File: config.mk
export PLATFORM = ihp-sg13g2
export DESIGN_NAME = spi_rd_seq
export DESIGN_NICKNAME = d
export VERILOG_FILES = /design/src/rtl/spi_rd_seq_pkg.sv /design/src/rtl/spi_rd_obuf.sv /design/src/rtl/spi_rd_seq.sv
export SDC_FILE = /design/constraint.sdc
export NUM_CORES = 1
export LEC_CHECK = 0
export ABC_CLOCK_PERIOD_IN_PS = 4400
export BUFFER_PORTS_ARGS = -buffer_cell sg13g2_buf_2
export CAP_MARGIN = 20
export CORE_MARGIN = 20
export CORE_UTILIZATION = 50
export DETAILED_ROUTE_END_ITERATION = 10
export GPL_TIMING_DRIVEN = 1
export PLACE_DENSITY_LB_ADDON = 0.2
export SYNTH_ARGS = -nofsm -noshare
export SYNTH_HDL_FRONTEND = slang
export SYNTH_SLANG_ARGS = --single-unit
File: constraint.sdc
create_clock -name sys_clk -period 4.4 [get_ports sys_clk]
set_input_delay 0.88 -clock sys_clk [delete_from_list [all_inputs] [get_ports sys_clk]]
set_output_delay 0.88 -clock sys_clk [all_outputs]
set_load 0.02 [all_outputs]
File: src/rtl/spi_rd_seq_pkg.sv
// Shared types and constants for the SPI flash read sequencer.
// The DUMMY state exists only when SPI_RD_SEQ_DUMMY_EN is defined.
package spi_rd_seq_pkg;

    typedef enum logic [2:0] {
        ST_IDLE,
        ST_OPC,
        ST_ADDR,
`ifdef SPI_RD_SEQ_DUMMY_EN
        ST_DUMMY,
`endif
        ST_DATA,
        ST_GAP
    } state_t;

    typedef enum logic {
        PH_ISSUE,
        PH_WAIT
    } phase_t;

    localparam logic [7:0]  OPC_READ      = 8'h03;
    localparam logic [7:0]  OPC_FAST_READ = 8'h0B;
    localparam logic [7:0]  FILL_DEFAULT  = 8'h00;
    localparam int unsigned ADDR_BYTES    = 3;

endpackage

File: src/rtl/spi_rd_obuf.sv
// Single-entry valid/ready holding register for received read bytes.
module spi_rd_obuf (
    input  logic       clk,
    input  logic       rst,
    input  logic       load,
    input  logic [7:0] load_data,
    input  logic       load_last,
    input  logic       rd_ready,
    output logic       rd_valid,
    output logic [7:0] rd_data,
    output logic       rd_last,
    output logic       full,
    output logic       will_empty
);

    assign full       = rd_valid;
    assign will_empty = rd_valid & rd_ready;

    always_ff @(posedge clk or posedge rst) begin
        if (rst) begin
            rd_valid <= 1'b0;
            rd_data  <= '0;
            rd_last  <= 1'b0;
        end else if (load) begin
            rd_valid <= 1'b1;
            rd_data  <= load_data;
            rd_last  <= load_last;
        end else if (will_empty) begin
            rd_valid <= 1'b0;
        end
    end

endmodule

File: src/rtl/spi_rd_seq.sv
// SPI flash read sequencer driving the spi_xcvr byte handshake.
// Optional fast-read dummy byte: define SPI_RD_SEQ_DUMMY_EN.
module spi_rd_seq
    import spi_rd_seq_pkg::*;
#(
    parameter int unsigned LEN_W     = 16,
    parameter int unsigned NSS_GAP   = 4,
    parameter logic [7:0]  FILL_BYTE = FILL_DEFAULT
) (
    input  logic             sys_clk,
    input  logic             sys_rst,
    input  logic             cmd_valid,
    output logic             cmd_ready,
    input  logic [7:0]       cmd_opcode,
    input  logic [23:0]      cmd_addr,
    input  logic [LEN_W-1:0] cmd_len,
    output logic             rd_valid,
    input  logic             rd_ready,
    output logic [7:0]       rd_data,
    output logic             rd_last,
    output logic             seq_busy,
    output logic             xcvr_enable,
    output logic             xcvr_wr_req,
    output logic [7:0]       xcvr_wr_data,
    input  logic             xcvr_busy,
    input  logic             xcvr_done,
    input  logic [7:0]       xcvr_rd_data
);

    localparam int unsigned     GAP_W    = (NSS_GAP > 1) ? $clog2(NSS_GAP) : 1;
    localparam logic [GAP_W-1:0] GAP_LAST = GAP_W'(NSS_GAP - 1);

    state_t             state, state_d;
    phase_t             phase, phase_d;
    logic [7:0]         opc_q;
    logic [23:0]        addr_q;
    logic [LEN_W-1:0]   rem_q;
    logic [1:0]         idx_q;
    logic [GAP_W-1:0]   gap_q;
    logic               accept, byte_done, issue_ok, last_data;
    logic               obuf_full, obuf_will_empty, obuf_load, obuf_last;
    logic [7:0]         tx_byte;
    state_t             after_hdr;
    logic               unused_busy;

    assign unused_busy = xcvr_busy;

    assign cmd_ready   = (state == ST_IDLE) && !sys_rst;
    assign accept      = cmd_valid && cmd_ready;
    assign seq_busy    = (state != ST_IDLE);
    assign xcvr_enable = (state != ST_IDLE) && (state != ST_GAP);
    assign byte_done   = xcvr_enable && (phase == PH_WAIT) && xcvr_done;
    assign last_data   = (rem_q == LEN_W'(1));
    assign after_hdr   = (rem_q == '0) ? ST_GAP : ST_DATA;
    // A DATA request may go out in the same cycle the held byte is taken.
    assign issue_ok    = (state != ST_DATA) || !obuf_full || obuf_will_empty;

    always_comb begin
        tx_byte = FILL_BYTE;
        case (state)
            ST_OPC:  tx_byte = opc_q;
            ST_ADDR: begin
                case (idx_q)
                    2'd2:    tx_byte = addr_q[23:16];
                    2'd1:    tx_byte = addr_q[15:8];
                    default: tx_byte = addr_q[7:0];
                endcase
            end
            default: tx_byte = FILL_BYTE;
        endcase
    end

    assign xcvr_wr_data = xcvr_wr_req ? tx_byte : '0;

    always_comb begin
        state_d     = state;
        phase_d     = phase;
        xcvr_wr_req = 1'b0;
        obuf_load   = 1'b0;
        obuf_last   = 1'b0;
        case (state)
            ST_IDLE: begin
                if (accept) begin
                    state_d = ST_OPC;
                    phase_d = PH_ISSUE;
                end
            end
            ST_GAP: begin
                if (gap_q == GAP_LAST && (!obuf_full || obuf_will_empty))
                    state_d = ST_IDLE;
            end
            default: begin
                if (phase == PH_ISSUE) begin
                    if (issue_ok) begin
                        xcvr_wr_req = 1'b1;
                        phase_d     = PH_WAIT;
                    end
                end else if (xcvr_done) begin
                    phase_d = PH_ISSUE;
                    case (state)
                        ST_OPC:  state_d = ST_ADDR;
                        ST_ADDR: begin
                            if (idx_q == 2'd0)
`ifdef SPI_RD_SEQ_DUMMY_EN
                                state_d = ST_DUMMY;
`else
                                state_d = after_hdr;
`endif
                        end
`ifdef SPI_RD_SEQ_DUMMY_EN
                        ST_DUMMY: state_d = after_hdr;
`endif
                        ST_DATA: begin
                            obuf_load = 1'b1;
                            obuf_last = last_data;
                            if (last_data)
                                state_d = ST_GAP;
                        end
                        default: state_d = state;
                    endcase
                end
            end
        endcase
    end

    always_ff @(posedge sys_clk or posedge sys_rst) begin
        if (sys_rst) begin
            state  <= ST_IDLE;
            phase  <= PH_ISSUE;
            opc_q  <= '0;
            addr_q <= '0;
            rem_q  <= '0;
            idx_q  <= '0;
            gap_q  <= '0;
        end else begin
            state <= state_d;
            phase <= phase_d;
            if (accept) begin
                opc_q  <= cmd_opcode;
                addr_q <= cmd_addr;
                rem_q  <= cmd_len;
                idx_q  <= 2'(ADDR_BYTES - 1);
            end
            if (byte_done && state == ST_ADDR)
                idx_q <= idx_q - 2'd1;
            if (byte_done && state == ST_DATA)
                rem_q <= rem_q - LEN_W'(1);
            if (state == ST_GAP) begin
                if (gap_q != GAP_LAST)
                    gap_q <= gap_q + GAP_W'(1);
            end else begin
                gap_q <= '0;
            end
        end
    end

    spi_rd_obuf u_obuf (
        .clk        (sys_clk),
        .rst        (sys_rst),
        .load       (obuf_load),
        .load_data  (xcvr_rd_data),
        .load_last  (obuf_last),
        .rd_ready   (rd_ready),
        .rd_valid   (rd_valid),
        .rd_data    (rd_data),
        .rd_last    (rd_last),
        .full       (obuf_full),
        .will_empty (obuf_will_empty)
    );

endmodule
Word level (Yosys, flattened, before mapping)
Cells that the tools add are included.
- register bits: 66
- $add $sub $neg: 3
- equal/unequal tests: 16
- bitwise operators: 2
- mux-type cells: 35
- reduce and logical (&&, ||, !) cells: 26
- operator list (cell ; number):
    $mux 16 ; 2
    $pmux 8 s2 ; 2
    $mux 3 ; 7
    $eq 16x1->1 const B ; 1
    $logic_not 16->1 ; 1
    $mux 1 ; 16
    $sub 16x1->16 const B ; 1
    $pmux 3 s3 ; 1
    $reduce_bool 3->1 ; 3
    $logic_and 1x1->1 ; 8
    $mux 2 ; 4
    $mux 8 ; 1
    $ne 4x3->1 const B ; 2
    $reduce_and 7->1 ; 1
    $eq 3x2->1 const B ; 2
    $ne 2x2->1 const B ; 3
    $pmux 3 s2 ; 1
    $reduce_bool 2->1 ; 3
    $reduce_bool 5->1 ; 1
    $eq 2x2->1 const B ; 2
    $eq 3x1->1 const B ; 1
    $eq 3x3->1 const B ; 1
    $logic_not 3->1 ; 1
    $logic_or 1x1->1 ; 3
    other kinds (13) ; 14

Depth between registers and ports, before layout
Gate-level depths: netlist of run 1.
- word-level depth: 7
- mapped depth: 7

By module
Synthesis of run 1 repeated with hierarchy kept, for this count alone.
- cells, all modules: 334
- area total of the unflattened synthesis: 6251.9 µm²
- modules (own cells, without submodules) (module ; instances ; cells an instance ; area each (µm²) ; sequential area each (µm²)):
    spi_rd_seq ; 1 ; 309 ; 5513.5 ; 2743.4
    spi_rd_obuf ; 1 ; 25 ; 738.5 ; 489.9

Least setup slack after synthesis of run 1
Ideal clock, no wire load.
- path kind: in2reg
- start point: input sys_rst
- end point: register rem_q[0]
- arrival: 2.529 ns
- stages on the path: 6
- data required time: 4.274 ns
- slack: 1.745 ns
- setup time: 0.126 ns
- cell sequence: inv_1 > nand3_1 > buf_1 > buf_1 > o21ai_1 > a21oi_1
- longest elaborated chain between the ends: 4
- ends and longest elaborated chain (item ; line ; text):
    start: declaration ; spi_rd_seq.sv:11 ; input logic sys_rst,
    $logic_not 1->1 (no source line) ; - ;
    $logic_and 1x1->1 ; spi_rd_seq.sv:48 ; assign cmd_ready = (state == ST_IDLE) && !sys_rst;
    $logic_and 1x1->1 ; spi_rd_seq.sv:49 ; assign accept = cmd_valid && cmd_ready;
    $reduce_bool 2->1 (no source line) ; - ;
    end signal: assignment ; spi_rd_seq.sv:141 ; rem_q <= cmd_len;
    end signal: assignment ; spi_rd_seq.sv:147 ; rem_q <= rem_q - LEN_W'(1);
    end: declaration ; spi_rd_seq.sv:37 ; logic [LEN_W-1:0] rem_q;
Every way passes these cells.
A chain may end at the register's enable or synchronous reset.

Worst setup path after layout of run 1
- start point: input rd_ready
- end point: output xcvr_wr_data[6]
- longest elaborated chain between the ends: 6
- ends and longest elaborated chain (item ; line ; text):
    start: declaration ; spi_rd_seq.sv:18 ; input logic rd_ready,
    $and 1x1->1 ; spi_rd_obuf.sv:17 ; assign will_empty = rd_valid & rd_ready;
    $logic_or 1x1->1 ; spi_rd_seq.sv:56 ; assign issue_ok = (state != ST_DATA) || !obuf_full || obuf_will_empty;
    $mux 1 ; spi_rd_seq.sv:94 ; if (issue_ok) begin
    $mux 1 ; spi_rd_seq.sv:93 ; if (phase == PH_ISSUE) begin
    $mux 1 ; spi_rd_seq.sv:81 ; case (state)
    $mux 8 ; spi_rd_seq.sv:73 ; assign xcvr_wr_data = xcvr_wr_req ? tx_byte : '0;
    end: declaration ; spi_rd_seq.sv:24 ; output logic [7:0] xcvr_wr_data,
Every way passes these cells.

==> metrics, run 1 <==
Placement Cell Area=6840 um^2; placed insts=between 400 and 500; vias in the first global route=between 2000 and 3000; Slew HR=0.739; fmax=between 300 and 400 MHz; status=finished, violations left; Layout Cell Area excl Fill=~7300 um^2; CTS max path bufs=2; share of power burned in registers=0.566; initial antenna violation count=0; Hold WC Path Type=reg2reg; GR Metal2 Demand/Resource=0.182; # diodes=0; post-CTS setup repair buffer count=0; Top Usage Layer GRT=Metal2; Pre-antenna DRT Iters=4; Post-route DRC=0; post-cts sizing count=0; slowest CP cell=or2_1; CP required=between 3 and 4 ns; fraction of layout cells with a size suffix above 1=0.225; Worst VDD drop=~0.0026 V; #FFs+latches synth=66; max-fanout violation count=1; Area Growth Syn to Fin=21.7%; CP Data Arrival Time=about 1.6 ns; fin nets=504; Vias=roughly 2600; Netlist cell types=29; clock-pin transition on the worst setup and hold timing paths=about 0.030 ns; pwr dens=about 280 nW/um^2; dpl ws=approximately 1.9 ns; Metal4 GRT Util=0; Fin Setup TNS=0 ns; Ports=84; switching pwr=between 0.4 and 0.5 mW; Iteration-0 DRC Markers=90; crit-path cells=buf_2, nand2b_1, nor3_1, or3_1, or2_1, nor2_1, buf_2; maxcap violations=0; slowest stage delay, CP=0.20 ns; top cell type by total area after synthesis=dfrbpq_1; cell area after synthesis=approximately 6000 um^2; row cnt=28; Critical Path End Type=primary output; WL per Instance=about 26 um; post-route minimum period=around 2.5 ns; grt ovf=0; Mapped Avg Cell Area=roughly 18 um^2; Power Internal=1.59 mW; Ys Warns=1; Yosys top cell area share=0.539; cts hold-fix bufs=0; Post-DRT Antenna Nets=0; total power=2.07 mW; CP Max Fanout=8; Setup violations, final=0; failing checks=fanout limit; H-Tree Depth=4; final std cells w/o fill=around 450; clock latency on the worst-skew pair=0.33 ns; Combinational Power Share=0.212; CTS Root Cell=buf_4; r2r startpoint=state[1]$_DFFE_PP0P_; ranking of synthesized cells by area=dfrbpq_1, mux2_1, o21ai_1; Buf/Inv on CP=2; Num Clock Sinks=66; Top delay family on crit path=simple AND/OR/NAND/NOR gates; CTS tree=done; die area=about 22000 um^2; tap cells=0; P_leak=about 310 nW; Worst Max-Slew Pin Slew=0.654 ns; RSZ-0062 raised after global routing=false; Global Route Metal3 Usage=0.117; Top FF cell, synth=dfrbpq_1; largest net degree at the start of global routing=17; fraction of power spent switching nets=0.234; Worst path most repeated cell=buf_2; initial core utilization=0.521; Worst Setup SP=rd_ready; Num CTS Buffers=17; DIE HEIGHT=between 100 and 150 um; critical path startpoint category=primary input; period utilization=0.573; IO buf count=just over 80; GPL Wtd Cong=~0.51; Core Area=about 12000 um^2; total track usage=0.0729; CP Class=in2out; Syn Inst Count=326; fin worst setup slack=between 1.5 and 2 ns; worst min-delay path startpoint=gap_q[0]$_DFFE_PP0P_; number of hold violations in the final report=0; clock power share=0.222; sequential fraction of the synthesis area=0.539; fin. max-slew vios=0; via density per instance=5.80; first-pass GRT wire length=18000 um; Final Routed Wirelength=about 12000 um; chip width=roughly 150 um; Fin Clk Skew=~0.0029 ns; HPWL after DPL=around 9100 um; syn nets=roughly 390
[metal layers]
| metal | wire length (um) | vias to the layer above |
|---|---|---|
| Metal1 | - | 1446 |
| Metal2 | 6250 | 1156 |
| Metal3 | 5220 | 28 |
| Metal4 | 156 | 2 |
| Metal5 | 2 | - |
[path summary, 6_finish.rpt]
kind / cells after the start / endpoint / slack (ns)
worst min-delay path: 1 / gap_q[0]$_DFFE_PP0P_ / 0.29
worst min register to register: 1 / gap_q[0]$_DFFE_PP0P_ / 0.29
max in group asynchronous: 4 / u_obuf.rd_data[1]$_DFFE_PP0P_ / 2.93
worst max-delay path: 7 / xcvr_wr_data[6] / 1.88
min in group asynchronous: 2 / opc_q[6]$_DFFE_PP0P_ / 0.91
worst max register to register: 5 / addr_q[4]$_DFFE_PP0P_ / 2.65
[cells in the mapped netlist (3+ instances only)]
| library cell | count |
|---|---|
| dfrbpq_1 | 66 |
| mux2_1 | 50 |
| nor2_1 | 29 |
| o21ai_1 | 29 |
| nand2_1 | 22 |
| a21oi_1 | 19 |
| nand3_1 | 16 |
| buf_1 | 14 |
| inv_1 | 14 |
| a22oi_1 | 12 |
| nor2b_1 | 9 |
| nand2b_1 | 7 |
| nand4_1 | 6 |
| nor4_1 | 5 |
| or2_1 | 5 |
| nand3b_1 | 3 |
| nor3_1 | 3 |
[power groups by stage]
stage	logic (mW)	registers, mW	clock network, mW
finish	0.439	1.17	0.459
global route	0.487	1.19	0.489
CTS	0.443	1.17	0.468
detailed placement	0.439	1.18	0
global placement	0.426	1.17	0
floorplan	0.296	1.18	0
[placed cells by master, fill, tap and decap left out]
| master | Yosys | layout |
|---|---|---|
| buf_2 | 1 | 82 |
| dfrbpq_1 | 66 | 66 |
| mux2_1 | 50 | 50 |
| buf_1 | 14 | 32 |
| nor2_1 | 29 | 29 |
| o21ai_1 | 29 | 29 |
| inv_1 | 14 | 28 |
| nand2_1 | 22 | 22 |
| a21oi_1 | 19 | 19 |
| nand3_1 | 16 | 16 |
| buf_8 | 0 | 16 |
| a22oi_1 | 12 | 12 |
| nor2b_1 | 9 | 9 |
| nand2b_1 | 7 | 7 |
| nand4_1 | 6 | 6 |
| or2_1 | 5 | 5 |
| nor4_1 | 5 | 5 |
| nor3_1 | 3 | 3 |
| nand3b_1 | 3 | 3 |
| a21o_1 | 2 | 2 |
| or3_1 | 2 | 2 |
| xnor2_1 | 2 | 2 |
| and2_1 | 2 | 2 |
| nand2_2 | 1 | 1 |
| nor3_2 | 1 | 1 |
| or4_1 | 1 | 1 |
| nor4_2 | 1 | 1 |
| a221oi_1 | 1 | 1 |
| xor2_1 | 1 | 1 |
| buf_4 | 2 | 1 |
[per-stage QoR]
step	hold slack (ns)	util
2_1_floorplan	0.260	-
3_3_place_gp	0.275	0.593
3_5_place_dp	0.278	0.593
4_1_cts	0.287	0.634
5_1_grt	0.304	0.634
6_report	0.287	0.634
[logic make-up after synthesis]
logic type	count (synthesis)	share of synthesized area
simple gates	113	0.166
flops	66	0.539
compound gates	63	0.101
mux	50	0.151
buf+inv	31	0.0360
xor+xnor	3	0.00725
[sequential cells by signal, indices dropped and copies added, names as in the netlist]
| name | cells |
|---|---|
| u_obuf.rd_last | 1 |
| rem_q | 16 |
| phase | 1 |
| gap_q | 2 |
| u_obuf.full | 1 |
| idx_q | 2 |
| opc_q | 8 |
| addr_q | 24 |
| state | 3 |
| u_obuf.rd_data | 8 |
[worst reg2reg max path, delay by kind of cell, from the launching register on]
kind / cells / stage delay [ns]
buf+inv: 3 / 0.67
simple gates: 1 / 0.57
mux: 1 / 0.21
flops: 1 / 0.19
[final cells by class]
cell class	count	area [um^2]
fillers	592	4220
flip-flops and latches	66	3230
multi-input cells	229	2550
repair buffers	114	976
clock buffers	17	392
clock inverters	14	76.2
inverters	14	76.2
Power figures use the tool's default switching activity.
==> run 2: changes to the inputs <==
--- a/config.mk
+++ b/config.mk
@@ -5,11 +5,12 @@
 export SDC_FILE = /design/constraint.sdc
 export NUM_CORES = 1
 export LEC_CHECK = 0
-export ABC_CLOCK_PERIOD_IN_PS = 4400
+export ABC_AREA = 1
+export ABC_CLOCK_PERIOD_IN_PS = 2000
 export BUFFER_PORTS_ARGS = -buffer_cell sg13g2_buf_2
 export CAP_MARGIN = 20
 export CORE_MARGIN = 20
-export CORE_UTILIZATION = 50
+export CORE_UTILIZATION = 49
 export DETAILED_ROUTE_END_ITERATION = 10
 export GPL_TIMING_DRIVEN = 1
 export PLACE_DENSITY_LB_ADDON = 0.2
==> constraint.sdc (replaced) <==
create_clock -name sys_clk -period 2 [get_ports sys_clk]
set_input_delay 0.4 -clock sys_clk [delete_from_list [all_inputs] [get_ports sys_clk]]
set_output_delay 0.4 -clock sys_clk [all_outputs]
set_load 0.02 [all_outputs]
==> metrics, run 2 <==
status=finished, violations left (unchanged); failing checks=fanout limit (unchanged); # diodes=0 (unchanged); CP Max Fanout=8 (unchanged); HPWL after DPL=9130 um (was 9070 um); tap cells=0 (unchanged); fmax=551 MHz; row cnt=28 (unchanged); Netlist cell types=24 (was 29); Placement Cell Area=6660 um^2 (was 6840 um^2); switching pwr=1.33 mW (was 0.484 mW); most frequent cells in the layout=buf_2, dfrbpq_1, inv_1 (was buf_2, dfrbpq_1, mux2_1); Iteration-0 DRC Markers=110 (was 90); Combinational Power Share=0.255 (was 0.212); initial core utilization=0.508 (was 0.521); fin nets=523 (was 504); ranking of synthesized cells by area=dfrbpq_1, mux2_1, nand2_1 (was dfrbpq_1, mux2_1, o21ai_1); Post-route DRC=0 (unchanged); slowest stage delay, CP=0.20 ns (about the same); cts hold-fix bufs=0 (unchanged); period utilization=0.908; Ports=84 (unchanged); CP required=1.60 ns (was 3.52 ns); total track usage=0.0737 (was 0.0729); CTS tree=done (unchanged); Core Area=11500 um^2 (about the same); #FFs+latches synth=66 (unchanged); complex-gate fraction of the synthesized area=0.127 (was 0.101); Worst VDD drop=0.00628 V (was 0.00257 V); top cell type by total area after synthesis=dfrbpq_1 (unchanged); Num Clock Sinks=66 (unchanged); most flop-heavy register=addr_q (unchanged); chip width=149 um (was 150 um); Num CTS Buffers=17 (unchanged); Slew HR=0.803 (was 0.739); fraction of power spent switching nets=0.259 (was 0.234); Critical Path End Type=primary output (unchanged); CTS max path bufs=2 (unchanged); biggest regs=addr_q (24), rem_q (16) (unchanged); largest family of logic cells by synthesized area=simple AND/OR/NAND/NOR gates (unchanged); CTS Root Cell=buf_4 (unchanged); Post-DRT Antenna Nets=0 (unchanged); max FFs per register=24 (unchanged); post-synthesis mux area share=0.0996 (was 0.151); number of hold violations in the final report=0 (unchanged); Fin Clk Skew=0.00689 ns (was 0.00287 ns); via density per instance=5.73 (was 5.80); sequential fraction of the synthesis area=0.555 (was 0.539); die area=22200 um^2 (was 22400 um^2); most common cell after layout, fill and taps aside=buf_2 (unchanged); Syn Inst Count=346 (was 326); WL Metal2=6320 um (was 6250 um); max-fanout violation count=1 (unchanged); Worst Max-Slew Pin Slew=0.495 ns (was 0.654 ns); RSZ-0062 raised after global routing=false (unchanged); Pre-antenna DRT Iters=4 (unchanged); vias in the first global route=2820 (was 2831); Hold WC Path Type=in2reg (was reg2reg); fraction of layout cells with a size suffix above 1=0.228 (was 0.225); clock-pin transition on the worst setup and hold timing paths=0.03 ns (about the same); pwr dens=718 nW/um^2 (was 283 nW/um^2); first-pass GRT wire length=17900 um (was 18000 um); Ys Warns=1 (unchanged); WHS=0.241 ns (was 0.287 ns); Layout Cell Area excl Fill=7130 um^2 (was 7310 um^2); syn nets=408 (was 388); grt ovf=0 (unchanged); post-cts sizing count=0 (unchanged); WL per Instance=24.4 um (was 25.6 um); Yosys top cell area share=0.555 (was 0.539); critical path startpoint category=register (was primary input); IO buf count=82 (unchanged); CP Data Arrival Time=1.42 ns (was 1.64 ns); share of power burned in registers=0.548 (was 0.566); GPL Wtd Cong=0.504 (was 0.512); DR WL Metal4=213 um (was 156 um); cell area after synthesis=5830 um^2 (was 6000 um^2); Vias=2709 (was 2632); Synth top cells by count=dfrbpq_1, nand2_1, nor2_1, a21oi_1, inv_1 (was dfrbpq_1, mux2_1, nor2_1, o21ai_1, nand2_1); initial antenna violation count=0 (unchanged); xor and xnor area share after synthesis=0 (was 0.00725); fill count=595 (was 592); maxcap violations=0 (unchanged); Mapped Avg Cell Area=16.8 um^2 (was 18.4 um^2); post-CTS setup repair buffer count=0 (unchanged); Final Routed Wirelength=11500 um (was 11600 um); H-Tree Depth=4 (unchanged); routed wl Metal3=5010 um (was 5220 um); crit-path cells=inv_2, nand2_1, nor2_1, inv_1, o21ai_1, nor2_1, inv_1, a21oi_1, buf_2 (was buf_2, nand2b_1, nor3_1, or3_1, or2_1, nor2_1, buf_2); largest net degree at the start of global routing=17 (unchanged); clock power share=0.197 (was 0.222); simple-gate share of the synthesized area=0.167 (was 0.166); Fin Setup TNS=0 ns (unchanged); Power Internal=3.79 mW (was 1.59 mW); DIE HEIGHT=149 um (was 150 um); slowest CP cell=dfrbpq_1 (was or2_1); Setup violations, final=0 (unchanged); Area Growth Syn to Fin=22.3% (was 21.7%); P_leak=314 nW (was 309 nW); top-count cell post-synth=dfrbpq_1 (unchanged); clock latency on the worst-skew pair=0.34 ns (was 0.33 ns); CP Class=reg2out (was in2out); Top FF cell, synth=dfrbpq_1 (unchanged); post-route minimum period=about 1.8 ns; fin. max-slew vios=0 (unchanged)
-- run 2: changes by cell type after synthesis, sizes merged, moves of 9 or more --
cell   delta
nor2     +14
mux2     -18
inv      +23
nand2    +27
nand3     -9
a21oi    +17
-- run 2: power by group through the flow --
stage | Combinational (mW) | Clock, mW | Sequential (mW)
2_1_floorplan | 0.873 | 0 | 2.82
3_3_place_gp | 1.28 | 0 | 2.81
3_5_place_dp | 1.31 | 0 | 2.82
4_1_cts | 1.31 | 1.02 | 2.81
5_1_grt | 1.45 | 1.09 | 2.85
6_report | 1.31 | 1.01 | 2.80
-- run 2: logic make-up (layout without fill, tap and decap cells) --
group                  count (synthesis)  count (layout)
AOI/OAI and AO/OA                     78              78
buffers and inverters                 48             175
DFF                                   66              66
muxes                                 32              32
and+or+nand+nor                      122             122
-- run 2: critical path: cells and delay by family (launching register included) --
family / cells / cell delay, ns
buffers and inverters: 4 / 0.40
flip-flops: 1 / 0.20
AND/OR/NAND/NOR: 3 / 0.29
AO/OA/AOI/OAI: 2 / 0.21
-- run 2: routing by layer --
metal | vias up | global-route usage | part of all wire
Metal5 | - | 0 | 0
Metal2 | 1214 | 0.191 | 0.55
Metal1 | 1454 | - | -
Metal4 | 0 | 0 | 0.018
Metal3 | 41 | 0.113 | 0.43
-- run 2: worst paths after layout --
check / start / end / slack (ns) / cells after the start
worst max-delay path: state[2]$_DFFE_PP0P_ / xcvr_wr_data[1] / 0.18 / 9
min in group asynchronous: sys_rst / addr_q[17]$_DFFE_PP0P_ / 0.33 / 2
worst min register to register: gap_q[0]$_DFFE_PP0P_ / gap_q[0]$_DFFE_PP0P_ / 0.29 / 1
worst min-delay path: cmd_addr[4] / addr_q[4]$_DFFE_PP0P_ / 0.24 / 3
max in group asynchronous: sys_rst / rem_q[13]$_DFFE_PP0P_ / 0.93 / 5
worst max register to register: state[0]$_DFFE_PP0P_ / addr_q[18]$_DFFE_PP0P_ / 0.58 / 8
-- run 2: metrics by stage --
stage	instances	util	worst slack, ns	total power [mW]
floorplan	346	-	0.372	3.69
global placement	442	0.580	0.417	4.09
detailed placement	442	0.580	0.373	4.13
CTS	473	0.621	0.187	5.15
global route	473	0.621	0.00582	5.39
finish	473	0.621	0.185	5.12
-- run 2: layout make-up --
cell class              count  area (um^2)  share of cell area
clock buffers              17          392              0.0550
flip-flops and latches     66         3230               0.453
clock inverters            14         76.2              0.0107
multi-input cells         232         2300               0.322
repair buffers            107          925               0.130
inverters                  37          207              0.0290
==> run 3: changes to the inputs <==
--- a/config.mk
+++ b/config.mk
@@ -8,7 +8,6 @@
 export ABC_AREA = 1
 export ABC_CLOCK_PERIOD_IN_PS = 2000
 export BUFFER_PORTS_ARGS = -buffer_cell sg13g2_buf_2
-export CAP_MARGIN = 20
 export CORE_MARGIN = 20
 export CORE_UTILIZATION = 49
 export DETAILED_ROUTE_END_ITERATION = 10
@@ -16,4 +15,5 @@
 export PLACE_DENSITY_LB_ADDON = 0.2
 export SYNTH_ARGS = -nofsm -noshare
 export SYNTH_HDL_FRONTEND = slang
+export SYNTH_HIERARCHICAL = 1
 export SYNTH_SLANG_ARGS = --single-unit
==> metrics, run 3 <==
GPL Wtd Cong=0.522 (was 0.504); chip width=153 um (was 149 um); sequential fraction of the synthesis area=0.518 (was 0.555); r2r setup slk=0.56 ns (was 0.58 ns); Worst VDD drop=0.0228 V (was 0.00628 V); period utilization=0.901 (was 0.908); cts hold-fix bufs=0 (unchanged); critical path startpoint category=register (unchanged); Final Routed Wirelength=11900 um (was 11500 um); Post-route DRC=0 (unchanged); fin. max-slew vios=0 (unchanged); total track usage=0.0713 (was 0.0737); tap cells=0 (unchanged); number of hold violations in the final report=0 (unchanged); Setup violations, final=0 (unchanged); Core Area=12300 um^2 (was 11500 um^2); syn nets=436 (was 408); vias in the first global route=2998 (was 2820); dpl ws=0.395 ns (was 0.373 ns); total power=5.20 mW (was 5.12 mW); CP Max Fanout=6 (was 8); Area Growth Syn to Fin=19.5% (was 22.3%); post-CTS setup repair buffer count=0 (unchanged); top-count cell post-synth=nand2_1 (was dfrbpq_1); RSZ-0062 raised after global routing=false (unchanged); P_leak=344 nW (was 314 nW); failing checks=fanout limit (unchanged); Netlist cell types=31 (was 24); top cell type by total area after synthesis=dfrbpq_1 (unchanged); most common cell after layout, fill and taps aside=buf_2 (unchanged); CP Capture Point=xcvr_wr_data[0] (was xcvr_wr_data[1]); grt ovf=0 (unchanged); Post-DRT Antenna Nets=0 (unchanged); max FFs per register=24 (unchanged); die area=23400 um^2 (was 22200 um^2); post-route minimum period=1.80 ns (was 1.82 ns); Ports=84 (unchanged); R2R cell count=9 (was 8); Ys Warns=4 (was 1); initial core utilization=0.507 (was 0.508); first-pass GRT wire length=18800 um (was 17900 um); CP required=1.60 ns (about the same); Syn Inst Count=374 (was 346); row cnt=29 (was 28); Slew HR=0.802 (was 0.803); fmax=555 MHz (was 551 MHz); fin nets=556 (was 523); Pre-antenna DRT Iters=4 (unchanged); CTS Root Cell=buf_4 (unchanged); Layout Utilization=0.606 (was 0.621); H-Tree Depth=4 (unchanged); Critical Path End Type=primary output (unchanged); CTS tree=done (unchanged); WL per Instance=23.6 um (was 24.4 um); Top FF cell, synth=dfrbpq_1 (unchanged); Iteration-0 DRC Markers=151 (was 110); HPWL after DPL=9410 um (was 9130 um); CTS max path bufs=2 (unchanged); CP Class=reg2out (unchanged); largest net degree at the start of global routing=17 (unchanged); Vias=2820 (was 2709); fin worst setup slack=0.198 ns (was 0.185 ns); reg2reg end=rem_q[3]$_DFFE_PP0P_ (was addr_q[18]$_DFFE_PP0P_); DIE HEIGHT=153 um (was 149 um); biggest regs=addr_q (24), rem_q (16) (unchanged); Fin Clk Skew=0.00706 ns (was 0.00689 ns); Worst Max-Slew Pin Slew=0.498 ns (was 0.495 ns); cell area after synthesis=6250 um^2 (was 5830 um^2); fraction of layout cells with a size suffix above 1=0.291 (was 0.228); IO buf count=82 (unchanged); Synth top cells by count=nand2_1, dfrbpq_1, inv_1, o21ai_1 (was dfrbpq_1, nand2_1, nor2_1, a21oi_1, inv_1); clock latency on the worst-skew pair=0.34 ns (about the same); Num CTS Buffers=17 (unchanged); Worst Setup SP=idx_q[0]$_DFFE_PP0P_ (was state[2]$_DFFE_PP0P_); status=finished, violations left (unchanged); post-cts sizing count=0 (unchanged); clock-pin transition on the worst setup and hold timing paths=0.03 ns (about the same); via density per instance=5.57 (was 5.73); r2r startpoint=state[2]$_DFFE_PP0P_ (was state[0]$_DFFE_PP0P_); Mapped Avg Cell Area=16.7 um^2 (was 16.8 um^2); pwr dens=696 nW/um^2 (was 718 nW/um^2); Hold WC Path Type=in2reg (unchanged); Yosys top cell area share=0.518 (was 0.555); most frequent cells in the layout=buf_2, nand2_1, dfrbpq_1 (was buf_2, dfrbpq_1, inv_1); max-fanout violation count=1 (unchanged); ranking of synthesized cells by area=dfrbpq_1, nand2_1, mux2_1 (was dfrbpq_1, mux2_1, nand2_1); initial antenna violation count=0 (unchanged); maxcap violations=0 (unchanged); # diodes=0 (unchanged); most flop-heavy register=addr_q (unchanged); CP Data Arrival Time=1.40 ns (was 1.42 ns); #FFs+latches synth=66 (unchanged); Fin Setup TNS=0 ns (unchanged); Num Clock Sinks=66 (unchanged)
==> run 3: changes by cell type in the layout (fill, tap and decap cells not counted), sizes merged, moves of 7 or more <==
cell / delta
nand2: +42
mux2: -8
a21oi: -11
o21ai: +8
buf: +7
nor2: -14
==> run 3: layer usage <==
metal   vias to the layer above  global-route usage  wire [um]
Metal2                     1253               0.181       6600
Metal3                       33               0.112       5170
Metal5                        -                   0          0
Metal1                     1534                   -          -
Metal4                        0                   0        151
==> run 3: worst min path at each step <==
stage / startpoint / endpoint / slack [ns] / cells after the start
after detailed placement: u_obuf/rd_data[2]$_DFFE_PP0P_ / u_obuf/rd_data[2]$_DFFE_PP0P_ / 0.28 / 2
final: cmd_addr[7] / addr_q[7]$_DFFE_PP0P_ / 0.23 / 3
after global placement: u_obuf/rd_data[2]$_DFFE_PP0P_ / u_obuf/rd_data[2]$_DFFE_PP0P_ / 0.28 / 2
after floorplan: gap_q[0]$_DFFE_PP0P_ / gap_q[0]$_DFFE_PP0P_ / 0.27 / 1
after CTS: xcvr_rd_data[7] / u_obuf/rd_data[7]$_DFFE_PP0P_ / 0.22 / 3
after global routing: xcvr_rd_data[4] / u_obuf/rd_data[4]$_DFFE_PP0P_ / 0.21 / 3
==> run 3: worst max-delay path: stages (launching register included) <==
cell and delay [ns]:
dfrbpq_1 0.21, nor2b_2 0.11, or2_1 0.14, buf_1 0.15, o21ai_1 0.15, nand2_1 0.08
a21oi_1 0.09, buf_2 0.13
==> run 3: cell families (layout without fill, tap and decap cells) <==
logic type	Yosys count	count (layout)	share of synthesized area
buffers and inverters	52	184	0.0770
DFF	66	66	0.518
and+or+nand+nor	158	158	0.222
muxes	24	24	0.0697
AOI/OAI and AO/OA	74	74	0.114
==> run 3: layout make-up <==
type                            count  area, um^2
Clock inverter                     14        76.2
Inverter                           39         247
Sequential cell                    66        3230
Timing Repair Buffer              114         982
Clock buffer                       17         392
Fill cell                         678        4850
Multi-Input combinational cell    256        2530
==> run 3: through the flow <==
stage / hold WS, ns / area, um^2 / std cells
floorplan: 0.266 / 6250 / 374
global placement: 0.276 / 6980 / 473
detailed placement: 0.278 / 6990 / 475
CTS: 0.225 / 7460 / 506
global route: 0.208 / 7460 / 506
finish: 0.232 / 7460 / 506
==> run 3: power breakdown <==
part | total (mW) | switching (mW) | internal (mW)
Sequential | 2.80 | 0.209 | 2.59
Clock | 1.02 | 0.399 | 0.623
Combinational | 1.37 | 0.787 | 0.583
